**src/rtl/ms_delay_timer.sv**
```systemverilog
// Millisecond countdown timer: counts load_val ms ticks, then emits a one-cycle done pulse.
// Optional feature: define MS_TIMER_PAUSE_EN to add the pause port, which freezes the countdown.
module ms_delay_timer #(
   parameter int CNT_W = 16
) (
   input  logic             clk,
   input  logic             rst,
   input  logic             ms_tick,
   input  logic             start,
   input  logic [CNT_W-1:0] load_val,
   input  logic             cancel,
`ifdef MS_TIMER_PAUSE_EN
   input  logic             pause,
`endif
   output logic             busy,
   output logic             done,
   output logic [CNT_W-1:0] remaining
);

   // Handshake: start, cancel and ms_tick are single-cycle strobes that need no
   // acknowledge; they are sampled at every rising edge. done is a one-cycle
   // strobe that nobody acknowledges either.

   typedef enum logic [1:0] {
      S_IDLE   = 2'd0,
      S_RUN    = 2'd1,
      S_EXPIRE = 2'd2
   } state_t;

   state_t state;
   logic   tick_eff;

`ifdef MS_TIMER_PAUSE_EN
   assign tick_eff = ms_tick & ~pause;
`else
   assign tick_eff = ms_tick;
`endif

   always_ff @(posedge clk) begin
      if (!rst) begin
         state     <= S_IDLE;
         busy      <= 1'b0;
         done      <= 1'b0;
         remaining <= '0;
      end else begin
         done <= 1'b0;
         case (state)
            // EXPIRE acts like IDLE for new requests, so done and a reload overlap.
            S_IDLE, S_EXPIRE: begin
               if (start && !cancel) begin
                  if (load_val != '0) begin
                     state     <= S_RUN;
                     busy      <= 1'b1;
                     remaining <= load_val;
                  end else begin
                     state     <= S_EXPIRE;
                     busy      <= 1'b0;
                     done      <= 1'b1;
                     remaining <= '0;
                  end
               end else begin
                  state     <= S_IDLE;
                  busy      <= 1'b0;
                  remaining <= '0;
               end
            end
            S_RUN: begin
               if (cancel) begin
                  state     <= S_IDLE;
                  busy      <= 1'b0;
                  remaining <= '0;
               end else if (start) begin
                  if (load_val != '0) begin
                     remaining <= load_val;
                  end else begin
                     state     <= S_EXPIRE;
                     busy      <= 1'b0;
                     done      <= 1'b1;
                     remaining <= '0;
                  end
               end else if (tick_eff) begin
                  if (remaining <= 1) begin
                     state     <= S_EXPIRE;
                     busy      <= 1'b0;
                     done      <= 1'b1;
                     remaining <= '0;
                  end else begin
                     remaining <= remaining - 1'b1;
                  end
               end
            end
            default: begin
               state     <= S_IDLE;
               busy      <= 1'b0;
               remaining <= '0;
            end
         endcase
      end
   end

endmodule
```
**config.mk**
```make
export PLATFORM = asap7
export DESIGN_NAME = ms_delay_timer
export DESIGN_NICKNAME = d
export VERILOG_FILES = /design/src/rtl/ms_delay_timer.sv
export SDC_FILE = /design/constraint.sdc
export NUM_CORES = 1
export LEC_CHECK = 0
export BUFFER_PORTS_ARGS = -buffer_cell BUFx2_ASAP7_75t_R
export CAP_MARGIN = 20
export CORE_MARGIN = 1
export CORE_UTILIZATION = 40
export CORNER = TC
export CTS_BUF_LIST = BUFx4_ASAP7_75t_R
export CTS_CLUSTER_DIAMETER = 10
export CTS_CLUSTER_SIZE = 12
export DETAILED_ROUTE_END_ITERATION = 10
export MAX_ROUTING_LAYER = M5
export PLACE_DENSITY_LB_ADDON = 0.2
export RECOVER_POWER = 50
export SLEW_MARGIN = 20
export SYNTH_ARGS = -nofsm -noshare
export SYNTH_HDL_FRONTEND = slang
export SYNTH_SLANG_ARGS = --single-unit
```
**constraint.sdc**
```tcl
# times in ps, capacitances in fF
create_clock -name clk -period 470 [get_ports clk]
set_input_delay 47 -clock clk [delete_from_list [all_inputs] [get_ports clk]]
set_output_delay 47 -clock clk [all_outputs]
set_load 5 [all_outputs]
```
==> impl_metrics.py, run 1 <==
metrics = {
    "status": {
        "status": "finished, final reports clean",
    },
    "clock_network": {
        "cts_hold_buf": 0,
        "ctsResizeCount": 0,
        "root_buffer": "BUFx4",
        "clock_path_buffers": 2,
        "clock_sinks": 19,
        "post-cts-setup-buffer-count": 0,
        "tritoncts": "done",
        "clk_pin_slew_ps": 23,
        "cts_buffers": 3,
        "htreeDepth": 1,
        "insertion_delay_ps": 52,
    },
    "sta": {
        "fin_crit_sh": 0.641,
        "timing.fmax_ghz": 3.32,
        "clock_skew_ps": 2.38,
        "setup_viol": 0,
        "setup_slack_ps": 169,
        "setup_tns_ps": 0,
        "grt_setup_unrepaired": "no",
        "slew_headroom": 0.680,
        "period_minus_slack_ps": 301,
        "worstMarginPinSlew_ps": 103,
        "hold_viol_final": 0,
        "drv_slew": 0,
    },
    "grt": {
        "overflow": 0,
        "use_m2": 0.155,
        "grt_max_degree": 19,
        "grt_pass1_wl_um": 703,
        "gr-usage-m4": 0.0161,
        "grt-busiest-layer": "M2",
        "track_usage": 0.0909,
        "grt_pass1_vias": 1555,
        "m3_usage": 0.139,
    },
    "route": {
        "drt_iter0_markers": 52,
        "ant_nets": 0,
        "wl_per_cell_um": 1.89,
        "remaining_drc_errors": 0,
        "post_drt_via_cell_ratio": 7.16,
        "routed-via-count": 1625,
        "wirelength_um": 428,
        "firstDrtPassIters": 3,
    },
    "cells_and_area": {
        "multi_input_area_um2": 11.2,
        "final_cell_mix": "38 x BUFx2, 25 x INVx1, 19 x DFFHQNx1",
        "regArea_um2": 5.54,
        "utilization": 0.516,
        "diodes": 0,
        "syn_to_final_growth_pct": 22.6,
        "final_layout_size_suffix_gt1_frac": 0.497,
        "fillers": 248,
        "nets": 201,
        "final_common_cell": "BUFx2",
    },
    "worst_setup_path": {
        "critical_path_class": "flip-flop to flip-flop",
        "cp-end-kind": "flip-flop",
        "required_ps": 518,
        "start_kind": "flip-flop",
        "arrival_ps": 349,
        "critPathMaxFanout": 16,
    },
    "synthesis": {
        "yosysUniqueCellTypes": 26,
        "synth_warnings": 1,
        "syn-num-nets": 163,
        "syn_area_um2": 18.3,
        "netlist_instances": 142,
        "synth-seq-cells": 19,
        "yosysSeqAreaShare": 0.303,
        "avgSynthCellArea_um2": 0.129,
    },
    "floorplanning": {
        "core_area_um2": 43.4,
        "fp.dieH_um": 8.76,
        "initial_core_util": 0.421,
        "die_w_um": 8.76,
        "ios": 39,
        "dieArea_um2": 76.7,
        "row_count": 24,
    },
    "placement": {
        "portBuffers": 38,
        "hpwl_um": 330,
        "gp_congestion": 0.561,
        "dp_slack_ps": 179,
    },
    "power": {
        "peakVddDrop_mv": 1.38,
        "p_leak_uw": 0.0195,
        "power.density_nw_per_um2": 5420,
        "p_total_uw": 122,
    },
    "min_path": {
        "hold_class": "input pin to flip-flop",
    },
    "job": {
        "drv_cap": 0,
    },
}
registers in the layout, summed over array words and instances (netlist names):
name       cells
done           1
remaining     16
busy           1
state          1
kinds of logic (layout without fill, tap and decap cells):
logic type      after synthesis  in the layout  share of synthesized area
flops                        19             19                      0.303
buf+inv                      30             67                     0.0845
xor+xnor                      9              9                     0.0789
compound gates               48             48                      0.309
simple gates                 36             36                      0.224
metrics by stage:
| stage | instances | hold slack (ps) | instance area [um2] |
|---|---|---|---|
| global route | 227 | 37.3 | 22.4 |
| detailed placement | 223 | 86.9 | 22.0 |
| floorplan | 142 | 64.5 | 18.3 |
| global placement | 223 | 85.4 | 22.0 |
| CTS | 227 | 37.1 | 22.4 |
| finish | 227 | 37.7 | 22.4 |
final cells by class:
cell class,count,share of cell area
Multi-Input combinational cell,93,0.500
Tap cell,48,0.0625
Timing Repair Buffer,38,0.124
Sequential cell,19,0.247
Inverter,25,0.0488
Clock buffer,4,0.0182
critical path, stage by stage (launching register included):
cell,delay [ps]
DFFHQNx1,72
AND4x2,57
AND5x2,47
AOI21x1,38
AO221x1,44
OA211x2,35
cell usage after synthesis:
master     n  area, um2
AND5x2     2      0.583
OR2x2      3      0.262
AND5x1     2      0.233
AOI21x1    3      0.350
AND4x2     1      0.117
OR3x1      4      0.350
BUFx6f     1      0.146
AO32x1     1      0.117
DFFHQNx1  19       5.54
INVx1     25       1.09
OR4x1      4      0.408
BUFx3      1     0.0875
AO221x1   12       1.75
AND2x2     3      0.262
OA211x2   14       1.63
AO21x1     3      0.262
AND4x1     5      0.510
XNOR2x2    9       1.44
OR5x1      2      0.233
NAND2x1    2      0.175
BUFx2      3      0.219
OAI21x1    1      0.117
AND3x4     1      0.204
OA21x2    14       1.43
AND3x1     5      0.437
NAND3x1    2      0.321
power by group:
| part | total, uW | leakage (uW) | internal [uW] | switching [uW] |
|---|---|---|---|---|
| Combinational | 38.4 | 0.0148 | 20.6 | 17.8 |
| Sequential | 52.4 | 0.00421 | 49.9 | 2.49 |
| Clock | 30.8 | 0.000477 | 15.3 | 15.4 |
| Total | 122 | 0.0195 | 85.8 | 35.7 |
path summary, 6_finish.rpt:
check / startpoint / to / slack [ps] / depth (start not counted)
setup / recovery: remaining[3] / remaining[7] / 169 / 5
hold / removal: load_val[11] / remaining[11] / 38 / 3
setup reg to reg: remaining[3] / remaining[7] / 169 / 5
hold reg to reg: busy / state[1] / 87 / 2
per-layer routing:
| metal | share of wire | vias up | routed length (um) |
|---|---|---|---|
| M3 | 0.46 | 127 | 199 |
| M1 | - | 607 | - |
| M7 | 0 | - | 0 |
| M2 | 0.39 | 863 | 167 |
| M6 | 0 | 0 | 0 |
| M4 | 0.086 | 28 | 37 |
| M5 | 0.054 | 0 | 23 |
Power figures use the tool's default switching activity.
==> inputs of run 2 (changes only) <==
Clock period 470 ps to 285 ps, I/O delays scaled along.
==> run 2 against run 1 <==
  * Worst setup slack worse by 160 ps
  * Hold slack got worse by 20 ps
  * Non-clock buffer count rose by 12
  * Sequential share of layout area is 1.0 points lower
  * Final area up 4.3%
  * Core utilization rose by 2.2 points
  * Via count rose by 0.74%
  * Clock-buffer cell count unchanged
  * Die area did not move
  * Register-to-register slack worse by 160 ps
  * Cell count is 5.3% higher
  * Critical endpoint unchanged
  * Largest power group unchanged
==> impl_metrics.py, run 2 (synthesis gave the netlist of run 1 again) <==
metrics = {
    "floorplanning": {
        "dieArea_um2": 76.7,
        "ios": 39,
        "fp.dieH_um": 8.76,
        "die_w_um": 8.76,
        "row_count": 24,
        "initial_core_util": 0.421,
        "core_area_um2": 43.4,
    },
    "route": {
        "firstDrtPassIters": 6,
        "ant_nets": 0,
        "remaining_drc_errors": 0,
        "drt_iter0_markers": 42,
        "wl_per_cell_um": 1.91,
        "wirelength_um": 456,
        "routed-via-count": 1637,
        "post_drt_via_cell_ratio": 6.85,
    },
    "clock_network": {
        "tritoncts": "done",
        "htreeDepth": 1,
        "post-cts-setup-buffer-count": 0,
        "cts_buffers": 3,
        "root_buffer": "BUFx4",
        "clk_pin_slew_ps": 23,
        "clock_path_buffers": 2,
        "clock_sinks": 19,
        "ctsResizeCount": 0,
        "cts_hold_buf": 0,
        "insertion_delay_ps": 52,
    },
    "cells_and_area": {
        "fillers": 235,
        "regArea_um2": 5.54,
        "final_cell_mix": "44 x BUFx2, 25 x INVx1, 19 x DFFHQNx1",
        "largest_reg_flops": 16,
        "nets": 213,
        "utilization": 0.539,
        "top_register": "remaining",
        "multi_input_area_um2": 11.2,
        "diodes": 0,
        "final_common_cell": "BUFx2",
        "final_layout_size_suffix_gt1_frac": 0.529,
        "syn_to_final_growth_pct": 27.8,
    },
    "power": {
        "p_leak_uw": 0.0212,
        "peakVddDrop_mv": 2.46,
        "p_switching_uw": 60.6,
        "intPower_uw": 144,
        "p_clk_frac": 0.252,
        "pwr-share-seq": 0.415,
        "p_comb_frac": 0.334,
        "power.density_nw_per_um2": 8750,
        "swShare": 0.296,
    },
    "grt": {
        "grt_max_degree": 19,
        "use_m2": 0.159,
        "grt_pass1_vias": 1569,
        "grt_pass1_wl_um": 737,
        "grt-busiest-layer": "M3",
        "track_usage": 0.0979,
        "m3_usage": 0.160,
        "overflow": 0,
        "gr-usage-m4": 0.0193,
    },
    "sta": {
        "setup_tns_ps": 0,
        "hold_slack_ps": 17.8,
        "drv_slew": 0,
        "grt_setup_unrepaired": "no",
        "period_minus_slack_ps": 276,
        "fin_crit_sh": 0.967,
        "slew_headroom": 0.674,
        "hold_viol_final": 0,
        "clock_skew_ps": 2.55,
        "worstMarginPinSlew_ps": 104,
        "timing.fmax_ghz": 3.63,
        "setup_viol": 0,
    },
    "placement": {
        "hpwl_um": 358,
        "portBuffers": 38,
        "gp_congestion": 0.554,
    },
    "worst_setup_path": {
        "start_kind": "flip-flop",
        "required_ps": 334,
        "cp-end-kind": "flip-flop",
        "critPathMaxFanout": 16,
        "arrival_ps": 324,
        "critical_path_class": "flip-flop to flip-flop",
    },
    "status": {
        "status": "finished, final reports clean",
    },
    "job": {
        "drv_cap": 0,
    },
    "min_path": {
        "hold_class": "input pin to flip-flop",
    },
}
[run 2: cell types whose count changed in the layout (fill, tap and decap cells not counted)]
cell,delta
BUFx2,+6
BUFx3,+6
[run 2: stage by stage]
step	area, um2	setup slack (ps)	instances	power [uW]
after floorplan	18.3	8.90	142	140
after global placement	23.1	14.1	235	156
after detailed placement	23.1	14.6	235	156
after CTS	23.5	13.2	239	205
after global routing	23.4	2.18	239	210
final	23.4	9.46	239	204
[run 2: metal layers]
layer | routed length [um] | part of all wire
M2 | 163 | 0.36
M3 | 232 | 0.51
M4 | 40 | 0.088
M5 | 20 | 0.044
M6 | 0 | 0
M7 | 0 | 0
[run 2: final cells by class]
| type | instances | area share |
|---|---|---|
| clock buffers | 4 | 0.0175 |
| multi-input cells | 93 | 0.479 |
| repair buffers | 50 | 0.160 |
| well taps | 48 | 0.0599 |
| flip-flops and latches | 19 | 0.237 |
| inverters | 25 | 0.0468 |
[run 2: power groups by stage]
stage / Combinational, uW / Sequential (uW) / Clock [uW]
floorplan: 51.1 / 88.9 / 0
global placement: 68.0 / 88.0 / 0
detailed placement: 68.3 / 88.1 / 0
CTS: 68.6 / 84.8 / 51.5
global route: 70.7 / 84.9 / 54.1
finish: 68.2 / 84.8 / 51.5
[run 2: critical path, stage by stage (launching register included)]
cell and delay (ps):
DFFHQNx1 64, AND4x2 43, AND5x2 44, AOI21x1 39
AO221x1 44, OA211x2 36
[run 2: worst paths after layout]
kind           startpoint            to  slack (ps)  depth (start not counted)
max          remaining[2]  remaining[7]           9                          5
min               ms_tick          done          18                          3
max reg2reg  remaining[2]  remaining[7]           9                          5
min reg2reg          busy          done          87                          2
==> inputs of run 3 (changes only) <==
Settings changed: RECOVER_POWER 50 to 100.
==> run 3 against run 2 <==
  * Final area fell by 0.31%
  * Power barely moved
  * Combinational power barely moved
  * Worst setup slack got worse by 1.3 ps
  * Hold slack got worse by 0.082 ps
  * Sequential power barely moved
  * Fmax fell by 0.47%
==> impl_metrics.py, run 3 (synthesis gave the netlist of run 1 again) <==
metrics = {
    "worst_setup_path": {
        "arrival_ps": 326,
        "worstRegToRegCells": 5,
        "crit_buf_inv": 0,
        "path_depth": 5,
        "worst_setup_path_startpoint": "remaining[2]",
        "cpMaxStageDelayCell": "DFFHQNx1",
        "required_ps": 334,
        "crit_family": "compound AO/OA/AOI/OAI gates",
        "critical_path_class": "flip-flop to flip-flop",
        "critPathMaxFanout": 16,
        "path_cells": "AND4x2, AND5x2, AOI21x1, AO221x1, OA211x2",
        "cp-end-kind": "flip-flop",
        "start_kind": "flip-flop",
        "r2r_start": "remaining[2]",
        "crit_path_max_incr_delay_ps": 64,
    },
    "sta": {
        "drv_slew": 0,
        "timing.fmax_ghz": 3.61,
        "period_minus_slack_ps": 277,
        "hold_viol_final": 0,
        "setup_tns_ps": 0,
        "clock_skew_ps": 2.55,
        "setup_viol": 0,
        "worstMarginPinSlew_ps": 106,
        "fin_crit_sh": 0.971,
        "slew_headroom": 0.669,
        "grt_setup_unrepaired": "no",
    },
    "route": {
        "wl_per_cell_um": 1.92,
        "drt_iter0_markers": 45,
        "ant_nets": 0,
        "m4_length_um": 35,
        "post_drt_via_cell_ratio": 6.90,
        "wl_m2_um": 169,
        "wirelength_um": 458,
        "routed-via-count": 1649,
        "firstDrtPassIters": 4,
        "wl_m3_um": 233,
        "remaining_drc_errors": 0,
    },
    "cells_and_area": {
        "fin_cells": 239,
        "largest_reg_flops": 16,
        "final_cell_mix": "49 x BUFx2, 25 x INVx1, 19 x DFFHQNx1",
        "syn_to_final_growth_pct": 27.4,
        "utilization": 0.537,
        "nets": 213,
        "final_cell_area_um2": 23.3,
        "final_common_cell": "BUFx2",
        "diodes": 0,
        "fillers": 234,
        "top_register": "remaining",
        "final_layout_size_suffix_gt1_frac": 0.529,
    },
    "status": {
        "status": "finished, final reports clean",
    },
    "grt": {
        "track_usage": 0.0979,
        "grt_pass1_vias": 1569,
        "grt_pass1_wl_um": 737,
        "overflow": 0,
        "grt_max_degree": 19,
    },
    "placement": {
        "gp_congestion": 0.554,
        "hpwl_um": 358,
        "portBuffers": 38,
        "dpl.cell_count": 235,
        "post_dp_cell_area_um2": 23.1,
    },
    "clock_network": {
        "clock_sinks": 19,
        "ctsResizeCount": 0,
        "htreeDepth": 1,
        "cts_buffers": 3,
        "cts_hold_buf": 0,
        "insertion_delay_ps": 52,
        "post-cts-setup-buffer-count": 0,
        "clk_pin_slew_ps": 23,
        "tritoncts": "done",
        "root_buffer": "BUFx4",
        "clock_path_buffers": 2,
    },
    "floorplanning": {
        "initial_core_util": 0.421,
        "ios": 39,
        "core_area_um2": 43.4,
        "dieArea_um2": 76.7,
        "fp.dieH_um": 8.76,
        "die_w_um": 8.76,
        "row_count": 24,
    },
    "job": {
        "drv_cap": 0,
    },
    "min_path": {
        "holdPathStages": 3,
        "hp-start": "ms_tick",
        "hold_class": "input pin to flip-flop",
    },
    "power": {
        "peakVddDrop_mv": 2.46,
        "p_leak_uw": 0.0209,
        "p_total_uw": 204,
        "power.density_nw_per_um2": 8770,
    },
}
[run 3: cell types whose count changed in the layout (fill, tap and decap cells not counted)]
cell | previous run | this run
BUFx2 | 44 | 49
BUFx3 | 6 | 1
[run 3: tightest hold or removal path, stage by stage]
cell and delay [ps]:
BUFx2 17, AND4x1 17, OA21x2 23
[run 3: stage by stage]
stage	hold WS (ps)	worst slack (ps)
2_1_floorplan	46.0	8.90
3_3_place_gp	76.0	14.1
3_5_place_dp	76.8	14.6
4_1_cts	17.8	13.2
5_1_grt	18.2	2.19
6_report	17.8	8.16
[run 3: final timing paths]
kind / endpoint / slack (ps)
min: done / 18
max reg2reg: remaining[7] / 8
max: remaining[7] / 8
min reg2reg: done / 87
[run 3: final cells by class]
class / count / area (um2) / share of cell area
flip-flops and latches: 19 / 5.54 / 0.238
multi-input cells: 93 / 11.2 / 0.481
inverters: 25 / 1.09 / 0.0469
clock buffers: 4 / 0.408 / 0.0175
well taps: 48 / 1.40 / 0.0601
repair buffers: 50 / 3.66 / 0.157
[run 3: power breakdown]
part           switching (uW)  internal (uW)  total [uW]
combinational            32.0           36.1        68.0
sequential               2.55           82.2        84.7
clock                    26.2           25.3        51.5
total                    60.7            144         204
[run 3: routing by layer]
metal	up-vias	GRT usage	share of wire
M6	0	-	0
M3	111	0.160	0.51
M2	877	0.159	0.37
M4	30	0.0193	0.076
M1	631	-	-
M5	0	0.0247	0.044
M7	-	-	0
